===== config.mk =====
export PLATFORM = ihp-sg13g2
export DESIGN_NAME = uart_tx_frame
export DESIGN_NICKNAME = d
export VERILOG_FILES = /design/src/rtl/uart_pkg.sv /design/src/rtl/baud_tick_gen.sv /design/src/rtl/uart_tx_frame.sv
export SDC_FILE = /design/constraint.sdc
export NUM_CORES = 1
export LEC_CHECK = 0
export ABC_AREA = 1
export BUFFER_PORTS_ARGS = -buffer_cell sg13g2_buf_2
export CORE_AREA = 20 20 83 86
export DETAILED_ROUTE_END_ITERATION = 8
export DIE_AREA = 0 0 103 106
export GPL_TIMING_DRIVEN = 0
export PLACE_DENSITY = 0.67
export SYNTH_ARGS = -nofsm -noshare
export SYNTH_HDL_FRONTEND = slang
export SYNTH_SLANG_ARGS = --single-unit

===== constraint.sdc =====
create_clock -name clk -period 2.2 [get_ports clk]
set_input_delay 0.44 -clock clk [delete_from_list [all_inputs] [get_ports clk]]
set_output_delay 0.44 -clock clk [all_outputs]
set_load 0.005 [all_outputs]

===== src/rtl/uart_pkg.sv =====
// rtl/uart_pkg.sv - state encoding, parity codes and frame-length helper for uart_tx_frame
package uart_pkg;

  typedef enum logic [2:0] {IDLE, START, DATA, PARITY, STOP} tx_state_t;

  localparam int PAR_NONE = 0;
  localparam int PAR_ODD  = 1;
  localparam int PAR_EVEN = 2;

  function automatic int frame_bits(input int data_bits, input int par, input int stop_bits);
    return 1 + data_bits + ((par != PAR_NONE) ? 1 : 0) + stop_bits;
  endfunction

endpackage


===== src/rtl/baud_tick_gen.sv =====
// rtl/baud_tick_gen.sv - bit-time divider; tick pulses on wrap, clear restarts the count
module baud_tick_gen #(
  parameter int CLKS_PER_BIT = 1
) (
  input  logic clk,
  input  logic reset,
  input  logic clear,
  output logic tick
);

  localparam int CW = (CLKS_PER_BIT > 1) ? $clog2(CLKS_PER_BIT) : 1;
  localparam logic [CW-1:0] LAST = CW'(CLKS_PER_BIT - 1);

  logic [CW-1:0] cnt_q, cnt_d;

  always_comb begin
    cnt_d = cnt_q + 1'b1;
    if (clear || (cnt_q == LAST)) cnt_d = '0;
  end

  always_ff @(posedge clk) begin
    if (reset) cnt_q <= '0;
    else       cnt_q <= cnt_d;
  end

  // A tick coinciding with accept would belong to the old count, so suppress it.
  assign tick = !clear && (cnt_q == LAST);

endmodule


===== src/rtl/uart_tx_frame.sv =====
// rtl/uart_tx_frame.sv - UART frame serialiser (start, data LSB first, parity, stop).
// Parity bit and PARITY state exist only when UART_TX_PARITY_EN is defined.
module uart_tx_frame
  import uart_pkg::*;
#(
  parameter int DATA_BITS    = 8,
  parameter int CLKS_PER_BIT = 1,
  parameter int STOP_BITS    = 1,
  parameter int PARITY       = 0
) (
  input  logic                 clk,
  input  logic                 reset,
  input  logic [DATA_BITS-1:0] in_data,
  input  logic                 in_valid,
  output logic                 in_ready,
  output logic                 tx,
  output logic                 busy,
  output logic                 frame_done
);

`ifdef UART_TX_PARITY_EN
  localparam bit PAR_ACTIVE = (PARITY != PAR_NONE);
`else
  localparam bit PAR_ACTIVE = 1'b0;
`endif

  localparam logic [3:0] DATA_LAST = 4'(DATA_BITS - 1);
  localparam logic [3:0] STOP_LAST = 4'(STOP_BITS - 1);

  tx_state_t            state_q, state_d;
  logic [DATA_BITS-1:0] shift_q, shift_d;
  logic [3:0]           bit_cnt_q, bit_cnt_d;
  logic                 tx_q, tx_d;
  logic                 done_q, done_d;
  logic                 par_bit;
  logic                 accept;
  logic                 tick;

  assign in_ready   = (state_q == IDLE) && !reset;
  assign accept     = in_valid && in_ready;
  assign busy       = (state_q != IDLE);
  assign tx         = tx_q;
  assign frame_done = done_q;

  baud_tick_gen #(.CLKS_PER_BIT(CLKS_PER_BIT)) u_baud (
    .clk   (clk),
    .reset (reset),
    .clear (accept),
    .tick  (tick)
  );

`ifdef UART_TX_PARITY_EN
  logic par_q;
  always_ff @(posedge clk) begin
    if (reset)       par_q <= 1'b0;
    else if (accept) par_q <= (PARITY == PAR_EVEN) ? ^in_data : ~^in_data;
  end
  assign par_bit = par_q;
`else
  assign par_bit = 1'b0;
`endif

  always_comb begin
    state_d   = state_q;
    shift_d   = shift_q;
    bit_cnt_d = bit_cnt_q;
    done_d    = 1'b0;
    tx_d      = 1'b1;
    case (state_q)
      IDLE: if (accept) begin
        state_d   = START;
        shift_d   = in_data;
        bit_cnt_d = '0;
      end
      START: if (tick) begin
        state_d   = DATA;
        bit_cnt_d = '0;
      end
      DATA: if (tick) begin
        if (bit_cnt_q == DATA_LAST) begin
          state_d   = PAR_ACTIVE ? uart_pkg::PARITY : STOP;
          bit_cnt_d = '0;
        end else begin
          shift_d   = shift_q >> 1;
          bit_cnt_d = bit_cnt_q + 1'b1;
        end
      end
      uart_pkg::PARITY: if (tick) begin
        state_d   = STOP;
        bit_cnt_d = '0;
      end
      STOP: if (tick) begin
        if (bit_cnt_q == STOP_LAST) begin
          state_d = IDLE;
          done_d  = 1'b1;
        end else begin
          bit_cnt_d = bit_cnt_q + 1'b1;
        end
      end
      default: state_d = IDLE;
    endcase
    // Line level is registered from the next state so it changes on the bit edge itself.
    case (state_d)
      START:            tx_d = 1'b0;
      DATA:             tx_d = shift_d[0];
      uart_pkg::PARITY: tx_d = par_bit;
      default:          tx_d = 1'b1;
    endcase
  end

  always_ff @(posedge clk) begin
    if (reset) begin
      state_q   <= IDLE;
      shift_q   <= '0;
      bit_cnt_q <= '0;
      tx_q      <= 1'b1;
      done_q    <= 1'b0;
    end else begin
      state_q   <= state_d;
      shift_q   <= shift_d;
      bit_cnt_q <= bit_cnt_d;
      tx_q      <= tx_d;
      done_q    <= done_d;
    end
  end

endmodule


* Word-level counts from Yosys, hierarchy flattened *
Cells that the tools add are included.

word-level totals
  register bits = 18
  bits of input ports = 11
  word-level logic and storage cells = 64

operators by class
  add/subtract/negate cells = 2
  eq/ne operators = 14
  mux-type cells = 21
  bitwise gates (word level) = 3
  reduce and logical (&&, ||, !) cells = 17

operator list
  cell                   count
  $mux W4                6
  $mux W8                3
  $mux W3                7
  $pmux W4 S4            1
  $pmux W8 S2            1
  $pmux W3 S5            1
  $eq A3 B2 Y1 const B   4
  $ne A2 B2 Y1 const B   4
  $eq A3 B1 Y1 const B   2
  $reduce_and A6 Y1      1
  $reduce_or A2 Y1       3
  $add A4 B1 Y4 const B  1
  $eq A4 B3 Y1 const B   1
  $logic_not A4 Y1       1
  $ne A2 B1 Y1 const B   2
  $reduce_and A4 Y1      1
  $reduce_bool A4 Y1     1
  $eq A3 B3 Y1 const B   1
  $logic_and A1 B1 Y1    3
  $logic_not A3 Y1       1
  $not A1 Y1             3
  $reduce_bool A3 Y1     1
  $reduce_or A3 Y1       1
  $logic_not A1 Y1       2
  5 further kinds        5

* Longest topological paths before layout *
Gate-level depths: netlist of the first run.

  depth in word-level cells = 10
  depth in mapped cells = 10
  depth with buffers taken out = 10

* Modules after synthesis *
Synthesis of the first run repeated with hierarchy kept, for this count alone.

unflattened totals
  cells, all modules = 118
  area total of the unflattened synthesis = 1,743.4 um^2

modules (own cells, without submodules)
  module         instances  cells each  area each (um^2)
  uart_tx_frame  1          114         1,669.0
  baud_tick_gen  1          4           74.4

* Least setup slack after synthesis of the first run *
Ideal clock, no wire load.

  kind = input to register
  start point = in reset
  end point = reg tx_q, in the netlist tx
  setup time = 0.116 ns
  arrival time = 1.134 ns
  data required time = 2.084 ns
  path slack = 0.950 ns
  stages = 10
  buffers on the path = 1
  cell sequence = inv_4 > nand4_1 > buf_4 > nand2_2 > nor2_2 > nor2_2 > nand2_2 > nand2_2 > nand2_2 > nand2_2

between the ends
  cells in the longest elaborated chain, start to end = 10
  elaborated cells on any way between the ends = 19

ends and longest elaborated chain
  what                                          RTL line              source
  start: declaration                            uart_tx_frame.sv:12   input logic reset,
  $logic_not A1 Y1                              uart_tx_frame.sv:39   assign in_ready = (state_q == IDLE) && !reset;
  $logic_and A1 B1 Y1                           uart_tx_frame.sv:39
  $logic_and A1 B1 Y1                           uart_tx_frame.sv:40   assign accept = in_valid && in_ready;
  $logic_not A1 Y1                              baud_tick_gen.sv:27   assign tick = !clear && (cnt_q == LAST);
  $logic_and A1 B1 Y1                           baud_tick_gen.sv:27
  $mux W3 (on tied branches)                    -
  $pmux W3 S5                                   uart_tx_frame.sv:69   case (state_q)
  $eq A3 B2 Y1 or $eq A3 B1 Y1 (tied branches)  uart_tx_frame.sv:103  case (state_d)
  $reduce_or A2 Y1 (no line)                    -
  $pmux W1 S2                                   uart_tx_frame.sv:103
  end signal: assignment                        uart_tx_frame.sv:122  tx_q <= tx_d;
  end: declaration                              uart_tx_frame.sv:33   logic tx_q, tx_d;

Parallel ways exist; a longest one is shown, timed or not. The select of a mux whose other input is x is not followed.
A chain may end at the register's enable or synchronous reset.

* Worst setup path after layout of the first run *
  start point = in reset
  end point = out in_ready

between the ends
  cells in the longest elaborated chain, start to end = 2

ends and longest elaborated chain
  what                 RTL line             source
  $logic_not A1 Y1     uart_tx_frame.sv:39
  $logic_and A1 B1 Y1  uart_tx_frame.sv:39
  end: declaration     uart_tx_frame.sv:15  output logic in_ready,

No other way between the ends.

==> results_dict.tcl, run 1 <==
set metrics [dict create \
    grt_pass1_vias 899 \
    detail_route.first_pass.iterations 4 \
    rr_startpoint "state_q[1]$_SDFF_PP0_" \
    max_freq_mhz 707 \
    r2r_end "tx$_SDFF_PP1_" \
    routed_via_density 5.38 \
    yosys.area.top_type "dfrbpq_1" \
    finalWorstSetupSlack_ns 0.785 \
    period_minus_slack_ns 1.41 \
    p_int_uw 565 \
    cts.htree.levels 2 \
    cp.depth 5 \
    synth-warning-count 1 \
    num_rows 16 \
    clockRootBuffer "buf_2" \
    setup_viol 0 \
    peakVddDrop_uv 1780 \
    power_frac_seq_pct 68.3 \
    numCtsBuffers 5 \
    final_cells 163 \
    drc_errors 0 \
    r2r_cells 10 \
    chipHeight_um 106 \
    hold_class "reg -> reg" \
    grt_setup_unrepaired "false" \
    core_um2 3770 \
    yosysMostFrequentCell "nand2_1" \
    place_ws_ns 0.720 \
    grt_overflow 0 \
    grt_start_max_net_pins 9 \
    r2r_slack_ns 0.94 \
    crit_arrival_ns 0.97 \
    endpoint "in_ready" \
    die_area_um2 10900 \
    switching_share_pct 20.0 \
    cts_buffer_depth 2 \
    p_leak_uw 0.108 \
    netlist_area_um2 1790 \
    pin_count 15 \
    relSlewSlack_pct 91.1 \
    drive_above_1_share_pct 20.2 \
    totalPowerFinal_uw 707 \
    clock_latency_ns 0.19 \
    fin_tns_setup_ns 0 \
    worst_path_max_delay_cell "buf_1" \
    wl_per_cell_um 18.0 \
    yosys_register_bits 18 \
    ctsHoldBuffers 0 \
    antenna_cells 0 \
    comb_power_share_pct 14.9 \
    cts_tree "done" \
    maxCapViolCount 0 \
    end_kind "primary output" \
    max_stage_delay_ns 0.18 \
    nWellTaps 0 \
    initial_core_util_pct 47.5 \
    path_delay_family "buffers and inverters" \
    synthTopCellsByArea "dfrbpq_1 (49%), nand2_1 (11%), a21oi_1 (5.1%)" \
    path_cells "buf_2, buf_1, buf_1, nor2_1, buf_2" \
    status "finished, final reports clean" \
    cts_resized 0 \
    yosys-top-cells-count "nand2_1 (26), dfrbpq_1 (18), a21oi_1 (10), inv_1 (10), a22oi_1 (8)" \
    tightest_slew_ns 0.224 \
    synth_seq_area_share_pct 49.2 \
    crit_fanout 8 \
    cp-startpoint "reset" \
    required_ns 1.76 \
    finalHoldViolations 0 \
    grt.total_usage_pct 4.25 \
    antenna_found_initial 0 \
    powerDensity_nw_per_um2 335 \
    fin_nets 174 \
    drtIter0Drc 55 \
    die_w_um 103 \
    dp_hpwl_um 2230 \
    cp.buffers_inverters 4 \
    dp_cells 156 \
    fin_area_um2 2110 \
    port_buffers 14 \
    drv_fanout 0 \
    p_sw_uw 141 \
    gp_congestion 0.514 \
    clockPowerShare_pct 16.8 \
    placedInstanceArea_um2 2060 \
    drtAntennaViolNets 0 \
    syn_inst 123 \
    wl_um 2930 \
    report.final.slew_viol_count 0 \
    synth_cell_types 22 \
    path_clk_slew_ns 0.05 \
    cts_setup_buffers 0 \
    critical_path_class "in -> out" \
    synth_top_cell_area_share_pct 49.2 \
    skew_ns 0.00533 \
    ys.flop_type "dfrbpq_1" \
    cts_num_sinks 18 \
    period_share_pct 64.3 \
    post_synth.cell_area_avg_um2 14.6 \
    grt_pass1_wl_um 4910 \
    crit_path_start_kind "input pin" \
    vias 877 \
    area_delta_synth_final_pct 17.9 \
]
[kinds of logic after synthesis]
kind of cell | after synthesis | share of synthesized area [%]
AND/OR/NAND/NOR | 62 | 29.9
AO/OA/AOI/OAI | 25 | 13.8
buffers and inverters | 16 | 6.28
other | 2 | 0.811
flip-flops | 18 | 49.2
[final cells by class]
cell class / instances / area (um2)
flip-flops and latches: 18 / 882
clock buffers: 5 / 45.4
inverters: 14 / 90.7
plain buffers: 2 / 21.8
tie cells: 19 / 138
fillers: 235 / 1660
clock inverters: 2 / 10.9
multi-input cells: 87 / 782
repair buffers: 16 / 142
[worst min path at each step]
stage	start	endpoint	slack (ns)	cells after the start
floorplan	shift_q[1]$_SDFFE_PP0P_	shift_q[1]$_SDFFE_PP0P_	0.28	2
global placement	shift_q[4]$_SDFFE_PP0P_	shift_q[4]$_SDFFE_PP0P_	0.29	2
detailed placement	shift_q[3]$_SDFFE_PP0P_	shift_q[3]$_SDFFE_PP0P_	0.30	2
CTS	shift_q[1]$_SDFFE_PP0P_	shift_q[1]$_SDFFE_PP0P_	0.32	2
global route	shift_q[5]$_SDFFE_PP0P_	shift_q[5]$_SDFFE_PP0P_	0.33	2
finish	shift_q[2]$_SDFFE_PP0P_	shift_q[2]$_SDFFE_PP0P_	0.31	2
[tightest hold or removal path, delay by kind of cell, from the launching register on]
family           cells  cell delay (ns)
AND/OR/NAND/NOR      1             0.04
AO/OA/AOI/OAI        1             0.06
flip-flops           1             0.19
[placed cells by master (no fill, tap or decap)]
cell	n
buf_2	19
inv_2	2
tiehi	18
a22oi_1	8
nand2_2	5
buf_1	3
a21oi_2	1
inv_1	12
nand2b_1	2
nand3_1	5
o21ai_1	6
nand2_1	26
nor3_1	3
dfrbpq_1	18
nor2_2	3
nand3b_1	1
nand4_1	7
a21oi_1	10
inv_4	2
buf_4	1
tielo	1
nor2_1	6
nor2b_1	4
[stage by stage]
| stage | hold WS [ns] | util, % |
|---|---|---|
| finish | 0.312 | 56.0 |
| floorplan | 0.284 | - |
| CTS | 0.316 | 56.0 |
| global placement | 0.293 | 54.1 |
| detailed placement | 0.299 | 54.5 |
| global route | 0.333 | 56.0 |
[flip-flops by register name, summed over array words and instances (netlist names)]
register	cells
frame_done	1
bit_cnt_q	4
tx	1
shift_q	8
state_q	3
u_baud.cnt_q	1
[power groups by stage]
stage	combinational, uW	clock, uW	sequential [uW]
6_report	106	118	483
5_1_grt	120	139	484
4_1_cts	106	126	483
3_5_place_dp	105	0	490
3_3_place_gp	102	0	489
2_1_floorplan	77.3	0	487
[per-layer routing]
metal	share of wire (%)	up-vias	wire [um]	global-route usage (%)
Metal1	-	486	-	-
Metal2	51	379	1500	10.1
Metal3	47	12	1370	7.31
Metal4	1.9	0	57	0
Metal5	0	-	0	0
Power figures use the tool's default switching activity.
==> run 2, diff against run 1 <==
--- a/config.mk
+++ b/config.mk
@@ -11,7 +11,7 @@
 export DETAILED_ROUTE_END_ITERATION = 8
 export DIE_AREA = 0 0 103 106
 export GPL_TIMING_DRIVEN = 0
-export PLACE_DENSITY = 0.67
+export PLACE_DENSITY = 0.7
 export SYNTH_ARGS = -nofsm -noshare
 export SYNTH_HDL_FRONTEND = slang
 export SYNTH_SLANG_ARGS = --single-unit
==> constraint.sdc (replaced) <==
create_clock -name clk -period 1.25 [get_ports clk]
set_input_delay 0.25 -clock clk [delete_from_list [all_inputs] [get_ports clk]]
set_output_delay 0.25 -clock clk [all_outputs]
set_load 0.005 [all_outputs]
==> results_dict.tcl, run 2 (synthesis results as in run 1) <==
set metrics [dict create \
    status "finished, final reports clean" \
    chipHeight_um 106 \
    drive_above_1_share_pct 22.5 \
    path_cells "inv_2, nand4_1, buf_4, buf_1, nand3_1, nand2_1, nand3_1, nand2_1, nor2b_1" \
    layout_common_cells "nand2_1 (25), buf_2 (21), tiehi (18)" \
    hold_class "in -> reg" \
    nWellTaps 0 \
    finalHoldViolations 0 \
    report.final.slew_viol_count 0 \
    powerDensity_nw_per_um2 568 \
    max_stage_delay_ns 0.23 \
    r2r_cells 9 \
    die_area_um2 10900 \
    detail_route.first_pass.iterations 4 \
    critical_path_class "reg -> reg" \
    crit_path_start_kind "flop" \
    rr_startpoint "state_q[2]$_SDFF_PP0_" \
    largest_reg_flops 8 \
    path_delay_family "simple AND/OR/NAND/NOR gates" \
    wl_um 3200 \
    antenna_cells 0 \
    pin_count 15 \
    path_clk_slew_ns 0.06 \
    cts_tree "done" \
    cp.buffers_inverters 3 \
    crit_fanout 6 \
    grt_overflow 0 \
    antenna_found_initial 0 \
    tightest_slew_ns 0.227 \
    clock_latency_ns 0.19 \
    grt_start_max_net_pins 9 \
    die_w_um 103 \
    reg_top3 "shift_q x8, bit_cnt_q x4, state_q x3" \
    cts_buffer_depth 2 \
    wl_per_cell_um 18.0 \
    relSlewSlack_pct 91.0 \
    final_common_cell "nand2_1" \
    skew_ns 0.00968 \
    cts.htree.levels 2 \
    gp_congestion 0.503 \
    drc_errors 0 \
    worstHoldEndpoint "shift_q[7]$_SDFFE_PP0P_" \
    min_path_cells 3 \
    core_um2 3770 \
    maxCapViolCount 0 \
    worst_path_max_delay_cell "dfrbpq_2" \
    grt_pass1_vias 877 \
    required_ns 1.31 \
    area_delta_synth_final_pct 24.8 \
    max_freq_mhz 851 \
    drtAntennaViolNets 0 \
    port_buffers 14 \
    end_kind "flop" \
    crit_arrival_ns 1.24 \
    numCtsBuffers 5 \
    fin_tns_setup_ns 0 \
    setup_viol 0 \
    dp_hpwl_um 2410 \
    holdCritStartpoint "in_data[7]" \
    cts_num_sinks 18 \
    r2r_end "bit_cnt_q[3]$_SDFFE_PP0P_" \
    utilization_pct 59.2 \
    vias 939 \
    clockRootBuffer "buf_2" \
    p_leak_uw 0.100 \
    grt.total_usage_pct 4.25 \
    peakVddDrop_uv 6390 \
    routed_via_density 5.28 \
    initial_core_util_pct 47.5 \
    r2r_slack_ns 0.07 \
    fin_nets 189 \
    period_minus_slack_ns 1.18 \
    period_share_pct 94.1 \
    drtIter0Drc 55 \
    drv_fanout 0 \
    top_register "shift_q" \
    grt_pass1_wl_um 4990 \
    num_rows 16 \
]
run 2: cell types whose count changed in the layout (fill, tap and decap cells not counted), sizes merged:
cell | previous run | this run
buf | 23 | 38
run 2: worst register-to-register path: cells and delay by family, from the launching register on:
family / cells / stage delay (ns)
buffers and inverters: 3 / 0.23
DFF: 1 / 0.23
and+or+nand+nor: 6 / 0.59
run 2: worst max path at each step:
stage / from / slack, ns / cells past startpoint / endpoint
floorplan: reset / 0.19 / 10 / tx$_SDFF_PP1_
global placement: reset / -0.03 / 11 / tx$_SDFF_PP1_
detailed placement: reset / -0.04 / 11 / tx$_SDFF_PP1_
CTS: state_q[2]$_SDFF_PP0_ / 0.004 / 10 / tx$_SDFF_PP1_
global route: state_q[2]$_SDFF_PP0_ / -0.04 / 9 / bit_cnt_q[3]$_SDFFE_PP0P_
finish: state_q[2]$_SDFF_PP0_ / 0.07 / 9 / bit_cnt_q[3]$_SDFFE_PP0P_
run 2: cell type report:
class                   instances  area [um2]
fillers                       234        1540
flip-flops and latches         18         889
multi-input cells              87         786
repair buffers                 31         254
tie cells                      19         138
inverters                      14        90.7
clock buffers                   5        45.4
plain buffers                   2        21.8
clock inverters                 2        10.9
run 2: stage by stage:
stage	cells	instance area, um2	hold slack, ns	total power [uW]	setup WS [ns]
final	178	2240	0.270	1270	0.0743
after global routing	178	2240	0.259	1330	-0.0394
after CTS	163	2110	0.264	1260	0.00390
after detailed placement	156	2060	0.301	1050	-0.0409
after global placement	154	2040	0.292	1040	-0.0337
after floorplan	140	1910	0.284	993	0.190
run 2: timing repair:
| item | in CTS | in global routing |
|---|---|---|
| setup buffers | 0 | 15 |
| setup endpoints to repair | 0 | 13 |
| hold buffers | 0 | 0 |
| gates resized for setup | 0 | 6 |
run 2: report_power, final:
group | switching (uW) | internal (uW)
registers | 19.5 | 833
clock network | 129 | 84.3
logic | 113 | 91.1
total | 261 | 1010
run 2: metal layers:
| layer | track usage, % | wire [um] |
|---|---|---|
| Metal5 | 0 | 0 |
| Metal4 | 0 | 133 |
| Metal3 | 6.55 | 1290 |
| Metal2 | 11.1 | 1770 |
